$ cat config.mk
export PLATFORM = asap7
export DESIGN_NAME = exhaustive_sweeper_flat
export DESIGN_NICKNAME = d
export VERILOG_FILES = /design/src/rtl/sweeper_pkg.sv /design/src/rtl/exhaustive_sweeper_if.sv /design/src/rtl/sweep_checker.sv /design/src/rtl/exhaustive_sweeper.sv /design/src/flat_wrapper.sv
export SDC_FILE = /design/constraint.sdc
export NUM_CORES = 1
export LEC_CHECK = 0
export BUFFER_PORTS_ARGS = -buffer_cell BUFx4_ASAP7_75t_R
export CAP_MARGIN = 20
export CORE_MARGIN = 1
export CORE_UTILIZATION = 59
export CORNER = WC
export CTS_BUF_LIST = BUFx2_ASAP7_75t_R
export DETAILED_ROUTE_END_ITERATION = 16
export PLACE_DENSITY = 0.83
export SKIP_CTS_REPAIR_TIMING = 1
export SYNTH_ARGS = -nofsm -noshare
export SYNTH_HDL_FRONTEND = slang
export SYNTH_SLANG_ARGS = --single-unit
$ cat constraint.sdc
# times in ps, capacitances in fF
create_clock -name clk -period 550 [get_ports clk]
set_input_delay 55 -clock clk [delete_from_list [all_inputs] [get_ports clk]]
set_output_delay 55 -clock clk [all_outputs]
set_load 10 [all_outputs]
$ cat src/rtl/sweeper_pkg.sv
// Shared types and helpers for the exhaustive input sweeper.
// FSM encoding, Gray conversion and hold-counter sizing.
package sweeper_pkg;

  typedef enum logic [1:0] {
    IDLE = 2'd0,
    RUN  = 2'd1,
    FIN  = 2'd2
  } state_e;

  localparam int MAX_N_IN = 8;

  function automatic int hold_w(input int hold);
    return $clog2(hold);
  endfunction

  function automatic logic [MAX_N_IN-1:0] to_gray(
    input logic [MAX_N_IN-1:0] b
  );
    return b ^ (b >> 1);
  endfunction

endpackage

$ cat src/rtl/exhaustive_sweeper_if.sv
// Sweep control, stimulus and result bundle.
// master = sweeper side, slave = controller / device side.
interface exhaustive_sweeper_if #(
  parameter int N_IN = 4
);
  logic            start;
  logic            mode;
  logic            dut_f;
  logic [N_IN-1:0] stim;
  logic            busy;
  logic            done;
  logic [N_IN:0]   err_count;
  logic [N_IN-1:0] first_err;
  logic            first_err_vld;

  modport master (
    input  start, mode, dut_f,
    output stim, busy, done,
    output err_count, first_err, first_err_vld
  );

  modport slave (
    output start, mode, dut_f,
    input  stim, busy, done,
    input  err_count, first_err, first_err_vld
  );
endinterface

$ cat src/rtl/sweep_checker.sv
// Compares sampled device response against the golden table;
// keeps a saturating error count and the first failing vector.
module sweep_checker #(
  parameter int N_IN = 4,
  parameter logic [2**N_IN-1:0] GOLDEN = '0
) (
  input  logic            clk,
  input  logic            rst,
  input  logic            clear,
  input  logic            sample,
  input  logic [N_IN-1:0] stim,
  input  logic            dut_f,
  output logic [N_IN:0]   err_count,
  output logic [N_IN-1:0] first_err,
  output logic            first_err_vld
);

  localparam logic [N_IN:0] ERR_MAX = {1'b1, {N_IN{1'b0}}};

  logic exp_f;
  logic miss;

  assign exp_f = GOLDEN[stim];
  assign miss  = sample && (dut_f != exp_f);

  always_ff @(posedge clk or posedge rst) begin
    if (rst) begin
      err_count     <= '0;
      first_err     <= '0;
      first_err_vld <= 1'b0;
    end else if (clear) begin
      err_count     <= '0;
      first_err     <= '0;
      first_err_vld <= 1'b0;
    end else if (miss) begin
      if (err_count != ERR_MAX)
        err_count <= err_count + 1'b1;
      if (!first_err_vld) begin
        first_err     <= stim;
        first_err_vld <= 1'b1;
      end
    end
  end

endmodule

$ cat src/rtl/exhaustive_sweeper.sv
// Drives every input vector (binary or Gray order) for HOLD
// cycles each and checks the device response against GOLDEN.
module exhaustive_sweeper
  import sweeper_pkg::*;
#(
  parameter int N_IN = 4,
  parameter int HOLD = 10,
  parameter logic [2**N_IN-1:0] GOLDEN = '0
) (
  input  logic                clk,
  input  logic                rst,
  exhaustive_sweeper_if.master bus
);

  localparam int HW = hold_w(HOLD);

  state_e          state_q, state_d;
  logic [N_IN-1:0] idx_q, idx_d;
  logic [HW-1:0]   hold_q, hold_d;
  logic            mode_q, mode_d;
  logic            done_q, done_d;

  logic accept;
  logic last_hold;
  logic last_vec;
  logic sample;
  logic [MAX_N_IN-1:0] gray_full;
  logic [N_IN-1:0]     stim;
  logic                gray_unused;

  assign accept    = bus.start && (state_q != RUN);
  assign last_hold = (hold_q == HW'(HOLD - 1));
  assign last_vec  = &idx_q;
  assign sample    = (state_q == RUN) && last_hold;

  assign gray_full   = to_gray(MAX_N_IN'(idx_q));
  assign gray_unused = &{1'b0, gray_full};

  always_comb begin
    stim = '0;
    if (state_q == RUN)
      stim = mode_q ? gray_full[N_IN-1:0] : idx_q;
  end

  always_ff @(posedge clk or posedge rst) begin
    if (rst) begin
      state_q <= IDLE;
      idx_q   <= '0;
      hold_q  <= '0;
      mode_q  <= 1'b0;
      done_q  <= 1'b0;
    end else begin
      state_q <= state_d;
      idx_q   <= idx_d;
      hold_q  <= hold_d;
      mode_q  <= mode_d;
      done_q  <= done_d;
    end
  end

  always_comb begin
    state_d = state_q;
    idx_d   = idx_q;
    hold_d  = hold_q;
    mode_d  = mode_q;
    done_d  = done_q;
    unique case (state_q)
      IDLE, FIN: begin
        if (accept) begin
          state_d = RUN;
          idx_d   = '0;
          hold_d  = '0;
          mode_d  = bus.mode;
          done_d  = 1'b0;
        end
      end
      RUN: begin
        if (last_hold) begin
          hold_d = '0;
          if (last_vec) begin
            state_d = FIN;
            idx_d   = '0;
            done_d  = 1'b1;
          end else begin
            idx_d = idx_q + 1'b1;
          end
        end else begin
          hold_d = hold_q + 1'b1;
        end
      end
      default: state_d = IDLE;
    endcase
  end

  assign bus.stim = stim;
  assign bus.busy = (state_q == RUN);
  assign bus.done = done_q;

  sweep_checker #(
    .N_IN   (N_IN),
    .GOLDEN (GOLDEN)
  ) u_chk (
    .clk           (clk),
    .rst           (rst),
    .clear         (accept),
    .sample        (sample),
    .stim          (stim),
    .dut_f         (bus.dut_f),
    .err_count     (bus.err_count),
    .first_err     (bus.first_err),
    .first_err_vld (bus.first_err_vld)
  );

endmodule

$ cat src/flat_wrapper.sv
// flat-port wrapper written by rule: the top's interface ports become plain ports
module exhaustive_sweeper_flat import sweeper_pkg::*;
#(
  parameter int N_IN = 4,
  parameter int HOLD = 10,
  parameter logic [2**N_IN-1:0] GOLDEN = '0
)
  (clk, rst, bus_start, bus_mode, bus_dut_f, bus_stim, bus_busy, bus_done, bus_err_count, bus_first_err, bus_first_err_vld);
  exhaustive_sweeper_if #(.N_IN(N_IN)) bus_i ();
  input  logic clk;
  input  logic rst;
  input wire logic [$bits(bus_i.start)-1:0] bus_start;
  input wire logic [$bits(bus_i.mode)-1:0] bus_mode;
  input wire logic [$bits(bus_i.dut_f)-1:0] bus_dut_f;
  output wire logic [$bits(bus_i.stim)-1:0] bus_stim;
  output wire logic [$bits(bus_i.busy)-1:0] bus_busy;
  output wire logic [$bits(bus_i.done)-1:0] bus_done;
  output wire logic [$bits(bus_i.err_count)-1:0] bus_err_count;
  output wire logic [$bits(bus_i.first_err)-1:0] bus_first_err;
  output wire logic [$bits(bus_i.first_err_vld)-1:0] bus_first_err_vld;
  assign bus_i.start = bus_start;
  assign bus_i.mode = bus_mode;
  assign bus_i.dut_f = bus_dut_f;
  assign bus_stim = bus_i.stim;
  assign bus_busy = bus_i.busy;
  assign bus_done = bus_i.done;
  assign bus_err_count = bus_i.err_count;
  assign bus_first_err = bus_i.first_err;
  assign bus_first_err_vld = bus_i.first_err_vld;
  exhaustive_sweeper #(.N_IN(N_IN), .HOLD(HOLD), .GOLDEN(GOLDEN)) u_core (.clk(clk), .rst(rst), .bus(bus_i));
endmodule
==> flow_summary.yaml, run 1 <==
status:
  status: "complete, no violations"
timing:
  max_slew_margin_pct: 54.0
  min_period_ps: 485
  period_share_pct: 88.3
  maxSlewViolCount: 0
  max_slew.worst_pin.slew_ps: 147
  whs_ps: 18.3
  rsz0062_at_grt: "no"
  setup_violations: 0
  tns_ps: 0
  finalClockSkew_ps: 7.10
  hold_viol_final: 0
  fmax_ghz: 2.06
global_route:
  grt.total_usage_pct: 7.59
  grt_pass1_vias: 1389
  grt_max_degree: 23
  grt_pass1_wl_um: 592
  overflow: 0
clock_tree:
  cts_max_path_buffers: 2
  cts-root-buf: "BUFx2"
  cts_buffers: 3
  htree_num_levels: 1
  cts.sinks: 22
  clk_latency_ps: 71
  clk_pin_slew_ps: 60
  cts_tree: "done"
synthesis:
  ys_types: 26
  async_flop_share_pct: 100
  ys_seq_elements: 22
  yosys.area.top_type_share_pct: 43.1
  synth_common_cells: "22 x DFFASRHQNx1, 21 x INVx1, 12 x NAND2x1, 11 x AO21x1, 11 x OA21x2"
  ys_seq_area_share_pct: 43.1
  synth-simple-area-share_pct: 23.0
  ys_warn_count: 1
  syn_avg_cell_area_sq_um: 0.132
  synth_cells: 147
  synth_top_cell_by_area: "DFFASRHQNx1"
  syn_area_sq_um: 19.4
  synth_comb_area_leader: "compound AO/OA/AOI/OAI gates"
  synth.most_common_cell: "DFFASRHQNx1"
  synthFlopType: "DFFASRHQNx1"
  synthAdderAreaFrac_pct: 0
  synth_area_leaders: "DFFASRHQNx1 43%, OA21x2 5.8%, NAND2x1 5.4%"
  synth-compound-area-share_pct: 25.2
  synth_xor_area_share_pct: 0
worst_setup_path:
  rr_startpoint: "u_core.state_q[1]$_DFFE_PP0P_"
  crit_start: "u_core.state_q[0]$_DFFE_PP0P_"
  crit_arrival_ps: 430
  start_kind: "flop"
  crit_fanout: 8
  critical_path.endpoint: "bus_stim[0]"
  crit_path_end_kind: "primary output"
  r2r_cells: 5
  reg2reg_to: "u_core.u_chk.err_count[0]$_DFFE_PP0P_"
  r2r_slack_ps: 88
  path_class: "flop to primary output"
  required_ps: 495
placed_design:
  hpwl_um: 276
  gp_congestion: 0.534
  io_buffer_count: 20
  place_area_sq_um: 23.1
floorplanning:
  coreArea_sq_um: 30.6
  io_pins: 21
  initial_core_util_pct: 63.2
  std_cell_rows: 20
  die_area_sq_um: 59.7
  die_w_um: 7.73
  die_h_um: 7.73
power_and_ir_drop:
  p_leak_nw: 237
  power_frac_seq_pct: 34.5
  vdd.ir_drop.worst_uv: 6830
  power_density_nw_per_um2: 8860
  p_comb_share_pct: 57.8
  netSwitchingFraction_pct: 48.6
  pwr-share-clk_pct: 7.8
  p_switching_w: 0.000100
  internal-power_w: 0.000106
cells_and_area:
  multi_input_area_sq_um: 9.32
  design_area_sq_um: 23.3
  layout.area.seq_sq_um: 8.34
  final_layout_size_suffix_gt1_share_pct: 29.4
  nFillCells: 161
  n_antenna_cell: 0
  fin_nets: 193
  synthToLayoutAreaGrowth_pct: 20.5
hold_path:
  hold_path_class: "input pin to flop"
route:
  drt_pass1_iterations: 2
  dr_total_vias: 1441
  drcViolationCount: 0
  post_drt_wl_per_cell_um: 1.58
  ant_nets: 0
  wirelength_um: 358
  avgViaCountPerCell: 6.35
  drt_iter0_drc: 6
flow_run:
  maxCapViolations: 0
==> worst min-delay path by stage <==
stage	from	end	slack (ps)	cells after the start
final	bus_dut_f	u_core.u_chk.first_err_vld$_DFFE_PP0P_	18	2
after global routing	bus_dut_f	u_core.u_chk.first_err_vld$_DFFE_PP0P_	14	2
after CTS	bus_dut_f	u_core.u_chk.first_err_vld$_DFFE_PP0P_	18	2
after detailed placement	u_core.hold_q[3]$_DFFE_PP0P_	u_core.hold_q[3]$_DFFE_PP0P_	100	1
after global placement	u_core.hold_q[3]$_DFFE_PP0P_	u_core.hold_q[3]$_DFFE_PP0P_	97	1
after floorplan	bus_dut_f	u_core.u_chk.first_err_vld$_DFFE_PP0P_	67	1
==> routing by layer <==
layer | wire length (um) | vias up | global-route usage (%)
M3 | 193 | 101 | 16.6
M7 | 0 | - | 0
M1 | - | 549 | -
M2 | 120 | 782 | 16.3
M5 | 5 | 0 | 1.36
M4 | 40 | 9 | 2.66
M6 | 0 | 0 | 0
==> power groups by stage <==
| stage | Combinational (W) | Sequential (W) | Clock, W |
|---|---|---|---|
| 2_1_floorplan | 0.000105 | 0.0000631 | 0 |
| 3_3_place_gp | 0.000118 | 0.0000715 | 0 |
| 4_1_cts | 0.000120 | 0.0000711 | 0.0000161 |
| 5_1_grt | 0.000123 | 0.0000727 | 0.0000172 |
| 6_report | 0.000119 | 0.0000713 | 0.0000161 |
| 3_5_place_dp | 0.000119 | 0.0000722 | 0 |
==> state kept, by name (all words and copies together), names as in the netlist <==
name and flops:
u_core.state_q 2, u_core.u_chk.err_count 5, u_core.mode_q 1, u_core.u_chk.first_err 4, u_core.hold_q 4, u_core.bus.done 1
u_core.u_chk.first_err_vld 1, u_core.idx_q 4
==> cell type report <==
class	count	area share (%)
clock buffers	3	0.938
clock inverters	1	0.250
inverters	24	4.94
multi-input cells	94	39.9
flip-flops and latches	22	35.8
well taps	40	5.00
tie cells	22	4.13
repair buffers	21	9.06
==> cells by family (layout without fill, tap and decap cells) <==
logic type             after synthesis  in the layout
and+or+nand+nor                     49             49
AOI/OAI and AO/OA                   45             45
buffers and inverters               30             49
DFF                                 22             22
other                                1             22
==> critical path, stage by stage (launching register included) <==
cell and delay [ps]:
DFFASRHQNx1 145, INVx3 40, NAND2x2 36, INVx3 33, AND3x1 48, BUFx4 56
==> layout by cell type (no fill, tap or decap) <==
cell type / count
BUFx4: 20
OR2x2: 3
INVx3: 2
AOI221x1: 1
OAI22x1: 1
AO32x1: 1
INVx2: 1
AND3x1: 7
OR3x1: 10
INVx1: 21
NAND2x1: 12
NAND2x2: 1
OAI21x1: 8
AO21x2: 5
OA22x2: 1
DFFASRHQNx1: 22
OA21x2: 11
INVx4: 1
TIEHIx1: 22
AND2x2: 6
OR4x1: 3
NOR2x1: 5
AOI21x1: 4
AO21x1: 11
AO22x1: 2
AND5x1: 2
BUFx2: 4
==> stage by stage <==
stage	worst slack, ps	total power, W	utilization, %	std cells
floorplan	96.1	0.000168	-	168
global placement	110	0.000190	75.3	223
detailed placement	99.3	0.000192	75.3	223
CTS	67.3	0.000207	76.2	227
global route	49.4	0.000213	76.2	227
finish	64.6	0.000207	76.2	227
No activity file was read; power rests on OpenSTA's default activity.
==> inputs of run 2 (changes only) <==
--- a/config.mk
+++ b/config.mk
@@ -7,7 +7,7 @@
 export LEC_CHECK = 0
 export BUFFER_PORTS_ARGS = -buffer_cell BUFx4_ASAP7_75t_R
 export CAP_MARGIN = 20
-export CORE_MARGIN = 1
+export CORE_MARGIN = 0.5
 export CORE_UTILIZATION = 59
 export CORNER = WC
 export CTS_BUF_LIST = BUFx2_ASAP7_75t_R
==> constraint.sdc (replaced) <==
# times in ps, capacitances in fF
create_clock -name clk -period 550 [get_ports clk]
set_input_delay 0 -clock clk [delete_from_list [all_inputs] [get_ports clk]]
set_output_delay 0 -clock clk [all_outputs]
set_load 10 [all_outputs]
==> run 2 against run 1 <==
Net effect:
- die area fell by 24%
- non-clock buffer count up 8
- critical path depth unchanged
- clock power about the same
- sequential power shrank 1%
- final area rose by 2.7%
- setup slack gained 20 ps
- flip-flop and latch count unchanged
- routed wire length decreased by 11%
- via count increased by 2.6%
- critical path type is now flop to flop
==> flow_summary.yaml, run 2 (synthesized netlist as in run 1, its figures left out) <==
timing:
  max_slew_margin_pct: 52.3
  max_slew.worst_pin.slew_ps: 153
  maxSlewViolCount: 0
  finalClockSkew_ps: 6.52
  tns_ps: 0
  fmax_ghz: 2.15
  hold_viol_final: 0
  min_period_ps: 465
  setup_violations: 0
  period_share_pct: 84.5
  rsz0062_at_grt: "no"
floorplanning:
  die_area_sq_um: 45.3
  io_pins: 21
  coreArea_sq_um: 32.1
  die_h_um: 6.73
  initial_core_util_pct: 60.2
  die_w_um: 6.73
  std_cell_rows: 21
cells_and_area:
  multi_input_area_sq_um: 9.32
  final_cell_mix: "22 x DFFASRHQNx1, 22 x TIEHIx1, 21 x INVx1"
  final_layout_size_suffix_gt1_share_pct: 32.3
  nFillCells: 153
  design_area_sq_um: 24.0
  n_antenna_cell: 0
  fin_nets: 201
  largest_register_ff_count: 5
  synthToLayoutAreaGrowth_pct: 23.8
  largest_register: "u_core.u_chk.err_count"
  layout.area.seq_sq_um: 8.34
route:
  m4_length_um: 39
  wl_m2_um: 108
  ant_nets: 0
  drcViolationCount: 0
  route.m3.wl_um: 163
  drt_pass1_iterations: 3
  drt_iter0_drc: 39
  wirelength_um: 317
  dr_total_vias: 1479
  post_drt_wl_per_cell_um: 1.34
  avgViaCountPerCell: 6.24
status:
  status: "complete, no violations"
power_and_ir_drop:
  p_comb_share_pct: 58.1
  internal-power_w: 0.000107
  netSwitchingFraction_pct: 48.1
  power_frac_seq_pct: 34.3
  p_leak_nw: 245
  p_switching_w: 0.0000989
  pwr-share-clk_pct: 7.7
  power_density_nw_per_um2: 8590
  vdd.ir_drop.worst_uv: 6860
hold_path:
  hold_path_class: "input pin to flop"
  whs_path_depth: 4
global_route:
  grt_max_degree: 23
  grt_pass1_wl_um: 522
  overflow: 0
  grt_pass1_vias: 1263
  grt.total_usage_pct: 9.11
clock_tree:
  clk_latency_ps: 71
  cts_buffers: 3
  cts.sinks: 22
  cts-root-buf: "BUFx2"
  cts_max_path_buffers: 2
  clk_pin_slew_ps: 57
  htree_num_levels: 1
  cts_tree: "done"
placed_design:
  place_area_sq_um: 23.1
  gp_congestion: 0.548
  io_buffer_count: 20
  hpwl_um: 245
worst_setup_path:
  required_ps: 596
  crit_fanout: 8
  crit_arrival_ps: 511
  path_class: "flop to flop"
  crit_path_end_kind: "flop"
  r2r_slack_ps: 85
  start_kind: "flop"
  r2r_cells: 5
flow_run:
  maxCapViolations: 0
-- run 2: area by class of cell --
cell class | instances | area share [%]
Multi-Input combinational cell | 94 | 38.9
Clock buffer | 3 | 0.912
Clock inverter | 1 | 0.243
Timing Repair Buffer | 29 | 11.3
Inverter | 24 | 4.81
Tie cell | 22 | 4.01
Tap cell | 42 | 5.11
Sequential cell | 22 | 34.8
-- run 2: layer usage --
| metal | GRT usage [%] | part of all wire, % | up-vias |
|---|---|---|---|
| M3 | 18.2 | 51 | 106 |
| M4 | 2.43 | 12 | 17 |
| M1 | - | - | 565 |
| M5 | 2.20 | 1.6 | 0 |
| M7 | 0 | 0 | - |
| M6 | 0 | 0 | 0 |
| M2 | 22.1 | 34 | 791 |
-- run 2: final timing paths --
check,startpoint,to
max,u_core.state_q[1]$_DFFE_PP0P_,u_core.u_chk.err_count[4]$_DFFE_PP0P_
min,bus_start,u_core.bus.done$_DFFE_PP0P_
max reg2reg,u_core.state_q[1]$_DFFE_PP0P_,u_core.u_chk.err_count[4]$_DFFE_PP0P_
min reg2reg,u_core.hold_q[0]$_DFFE_PP0P_,u_core.hold_q[0]$_DFFE_PP0P_
max in group asynchronous,rst,u_core.hold_q[2]$_DFFE_PP0P_
min in group asynchronous,rst,u_core.u_chk.first_err[3]$_DFFE_PP0P_
-- run 2: critical path, stage by stage (launching register included) --
cell         delay (ps)
DFFASRHQNx1         151
NAND2x2              69
INVx3                34
AOI221x1             80
AND2x2               67
AO21x2               36
-- run 2: through the flow --
stage | power, W | instances | util [%] | setup WS [ps] | hold slack (ps)
2_1_floorplan | 0.000168 | 168 | - | 96.1 | 11.7
3_3_place_gp | 0.000189 | 225 | 71.9 | 110 | 52.0
3_5_place_dp | 0.000190 | 225 | 71.9 | 97.1 | 51.5
4_1_cts | 0.000205 | 229 | 72.7 | 86.2 | -35.8
5_1_grt | 0.000212 | 237 | 74.6 | 69.3 | 2.90
6_report | 0.000206 | 237 | 74.6 | 85.0 | 3.09
-- run 2: power groups by stage --
| stage | Clock, W | Combinational (W) | Sequential [W] |
|---|---|---|---|
| after floorplan | 0 | 0.000105 | 0.0000631 |
| after global placement | 0 | 0.000118 | 0.0000712 |
| after detailed placement | 0 | 0.000118 | 0.0000715 |
| after CTS | 0.0000159 | 0.000119 | 0.0000705 |
| after global routing | 0.0000171 | 0.000123 | 0.0000718 |
| final | 0.0000158 | 0.000120 | 0.0000705 |
==> inputs of run 3 (changes only) <==
--- a/config.mk
+++ b/config.mk
@@ -8,11 +8,11 @@
 export BUFFER_PORTS_ARGS = -buffer_cell BUFx4_ASAP7_75t_R
 export CAP_MARGIN = 20
 export CORE_MARGIN = 0.5
-export CORE_UTILIZATION = 59
+export CORE_UTILIZATION = 53
 export CORNER = WC
 export CTS_BUF_LIST = BUFx2_ASAP7_75t_R
 export DETAILED_ROUTE_END_ITERATION = 16
-export PLACE_DENSITY = 0.83
+export PLACE_DENSITY = 0.79
 export SKIP_CTS_REPAIR_TIMING = 1
 export SYNTH_ARGS = -nofsm -noshare
 export SYNTH_HDL_FRONTEND = slang
==> constraint.sdc (replaced) <==
# times in ps, capacitances in fF
create_clock -name clk -period 390 [get_ports clk]
set_input_delay 0 -clock clk [delete_from_list [all_inputs] [get_ports clk]]
set_output_delay 0 -clock clk [all_outputs]
set_load 10 [all_outputs]
==> run 3 against run 2 <==
Net effect:
- sequential power grew 21%
- final cell count grew 8.9%
- combinational power grew 67%
- die area grew 9.6%
- critical path type unchanged
- largest cell class unchanged
==> flow_summary.yaml, run 3 (synthesized netlist as in run 1, its figures left out) <==
status:
  status: "complete, no violations"
hold_path:
  hold_path_class: "input pin to flop"
clock_tree:
  cts_max_path_buffers: 2
  cts-root-buf: "BUFx2"
  clk_latency_ps: 71
  clk_pin_slew_ps: 54
  cts_buffers: 3
  cts_tree: "done"
  htree_num_levels: 1
  cts.sinks: 22
floorplanning:
  die_area_sq_um: 49.6
  die_h_um: 7.04
  io_pins: 21
  initial_core_util_pct: 54.4
  die_w_um: 7.04
  std_cell_rows: 22
  coreArea_sq_um: 35.6
cells_and_area:
  largest_register: "u_core.u_chk.err_count"
  synthToLayoutAreaGrowth_pct: 33.4
  design_area_sq_um: 25.8
  largest_register_ff_count: 5
  n_antenna_cell: 0
  layout.area.seq_sq_um: 8.34
  final_layout_size_suffix_gt1_share_pct: 40.7
  multi_input_area_sq_um: 9.54
  nFillCells: 191
  fin_nets: 221
  final_cell_mix: "29 x BUFx2, 22 x DFFASRHQNx1, 22 x TIEHIx1"
  final_common_cell: "BUFx2"
timing:
  fmax_ghz: 2.64
  min_period_ps: 379
  whs_ps: 3.04
  max_slew.worst_pin.slew_ps: 137
  period_share_pct: 97.2
  maxSlewViolCount: 0
  finalClockSkew_ps: 7.22
  setup_violations: 0
  tns_ps: 0
  hold_viol_final: 0
  max_slew_margin_pct: 57.2
placed_design:
  hpwl_um: 273
  place_area_sq_um: 24.6
  io_buffer_count: 20
  gp_congestion: 0.549
global_route:
  grt_pass1_wl_um: 583
  grt_pass1_vias: 1411
  grt_max_degree: 13
  overflow: 0
  grt.total_usage_pct: 9.07
worst_setup_path:
  start_kind: "flop"
  slowest_stage: "DFFASRHQNx1"
  r2r_cells: 6
  reg2reg_to: "u_core.u_chk.err_count[4]$_DFFE_PP0P_"
  crit_family: "flip-flops"
  crit_path_end_kind: "flop"
  crit_fanout: 6
  required_ps: 438
  crit_arrival_ps: 427
  rr_startpoint: "u_core.state_q[0]$_DFFE_PP0P_"
  path_cells: "INVx3, AND5x2, AOI221x1, BUFx3, AOI21x1, AO21x2"
  path_class: "flop to flop"
  critical_path.endpoint: "u_core.u_chk.err_count[4]$_DFFE_PP0P_"
  cp.depth: 6
  path_buf_inv: 2
  slowest_delay_ps: 133
  r2r_slack_ps: 11
  crit_start: "u_core.state_q[0]$_DFFE_PP0P_"
power_and_ir_drop:
  p_leak_nw: 279
  internal-power_w: 0.000162
  p_comb_share_pct: 65.1
  netSwitchingFraction_pct: 47.2
  power_frac_seq_pct: 27.9
  p_switching_w: 0.000145
  pwr-share-clk_pct: 7.1
  power_w: 0.000307
  power_density_nw_per_um2: 11900
  vdd.ir_drop.worst_uv: 5240
route:
  drcViolationCount: 0
  avgViaCountPerCell: 5.93
  wirelength_um: 349
  drt_pass1_iterations: 4
  ant_nets: 0
  post_drt_wl_per_cell_um: 1.35
  dr_total_vias: 1529
  drt_iter0_drc: 40
flow_run:
  maxCapViolations: 0
run 3: cell type report:
class                      count  share of cell area [%]
tie                           22                    3.72
tap                           44                    4.97
timing repair buffer          49                    16.6
inverter                      24                    4.63
sequential                    22                    32.3
clock buffer                   3                   0.846
multi-input combinational     94                    36.9
run 3: worst min path at each step:
stage / startpoint / end / slack, ps / cells after the start
3_5_place_dp: bus_mode / u_core.mode_q$_DFFE_PP0P_ / 52 / 2
5_1_grt: bus_start / u_core.bus.done$_DFFE_PP0P_ / 3 / 4
6_report: bus_start / u_core.bus.done$_DFFE_PP0P_ / 3 / 4
4_1_cts: rst / u_core.u_chk.first_err[2]$_DFFE_PP0P_ / -36 / 2
2_1_floorplan: bus_dut_f / u_core.u_chk.first_err_vld$_DFFE_PP0P_ / 12 / 1
3_3_place_gp: rst / u_core.u_chk.first_err[2]$_DFFE_PP0P_ / 52 / 2
run 3: metrics by stage:
stage	setup slack, ps	util (%)	cells
CTS	-5.08	69.6	248
detailed placement	0.725	69.0	245
finish	11.1	72.6	258
global placement	8.69	69.0	245
global route	-0.266	72.6	258
floorplan	-41.8	-	168
run 3: power groups by stage:
stage                     logic [W]  clock network (W)  registers [W]
final                      0.000200          0.0000217      0.0000855
after global routing       0.000206          0.0000232      0.0000867
after CTS                  0.000197          0.0000215      0.0000855
after detailed placement   0.000196                  0      0.0000869
after global placement     0.000194                  0      0.0000865
after floorplan            0.000150                  0      0.0000891
run 3: tightest hold or removal path: cells and delay by family:
kind / cells / cell delay, ps
buffers and inverters: 2 / 52
AND/OR/NAND/NOR: 1 / 22
AO/OA/AOI/OAI: 1 / 31
run 3: layer usage:
| metal | vias up | routed length [um] | GRT usage (%) | part of all wire (%) |
|---|---|---|---|---|
| M5 | 0 | 9 | 2.42 | 2.6 |
| M3 | 84 | 179 | 18.1 | 51 |
| M6 | 0 | 0 | 0 | 0 |
| M4 | 13 | 26 | 2.11 | 7.4 |
| M1 | 604 | - | - | - |
| M2 | 828 | 133 | 21.9 | 38 |
| M7 | - | 0 | 0 | 0 |
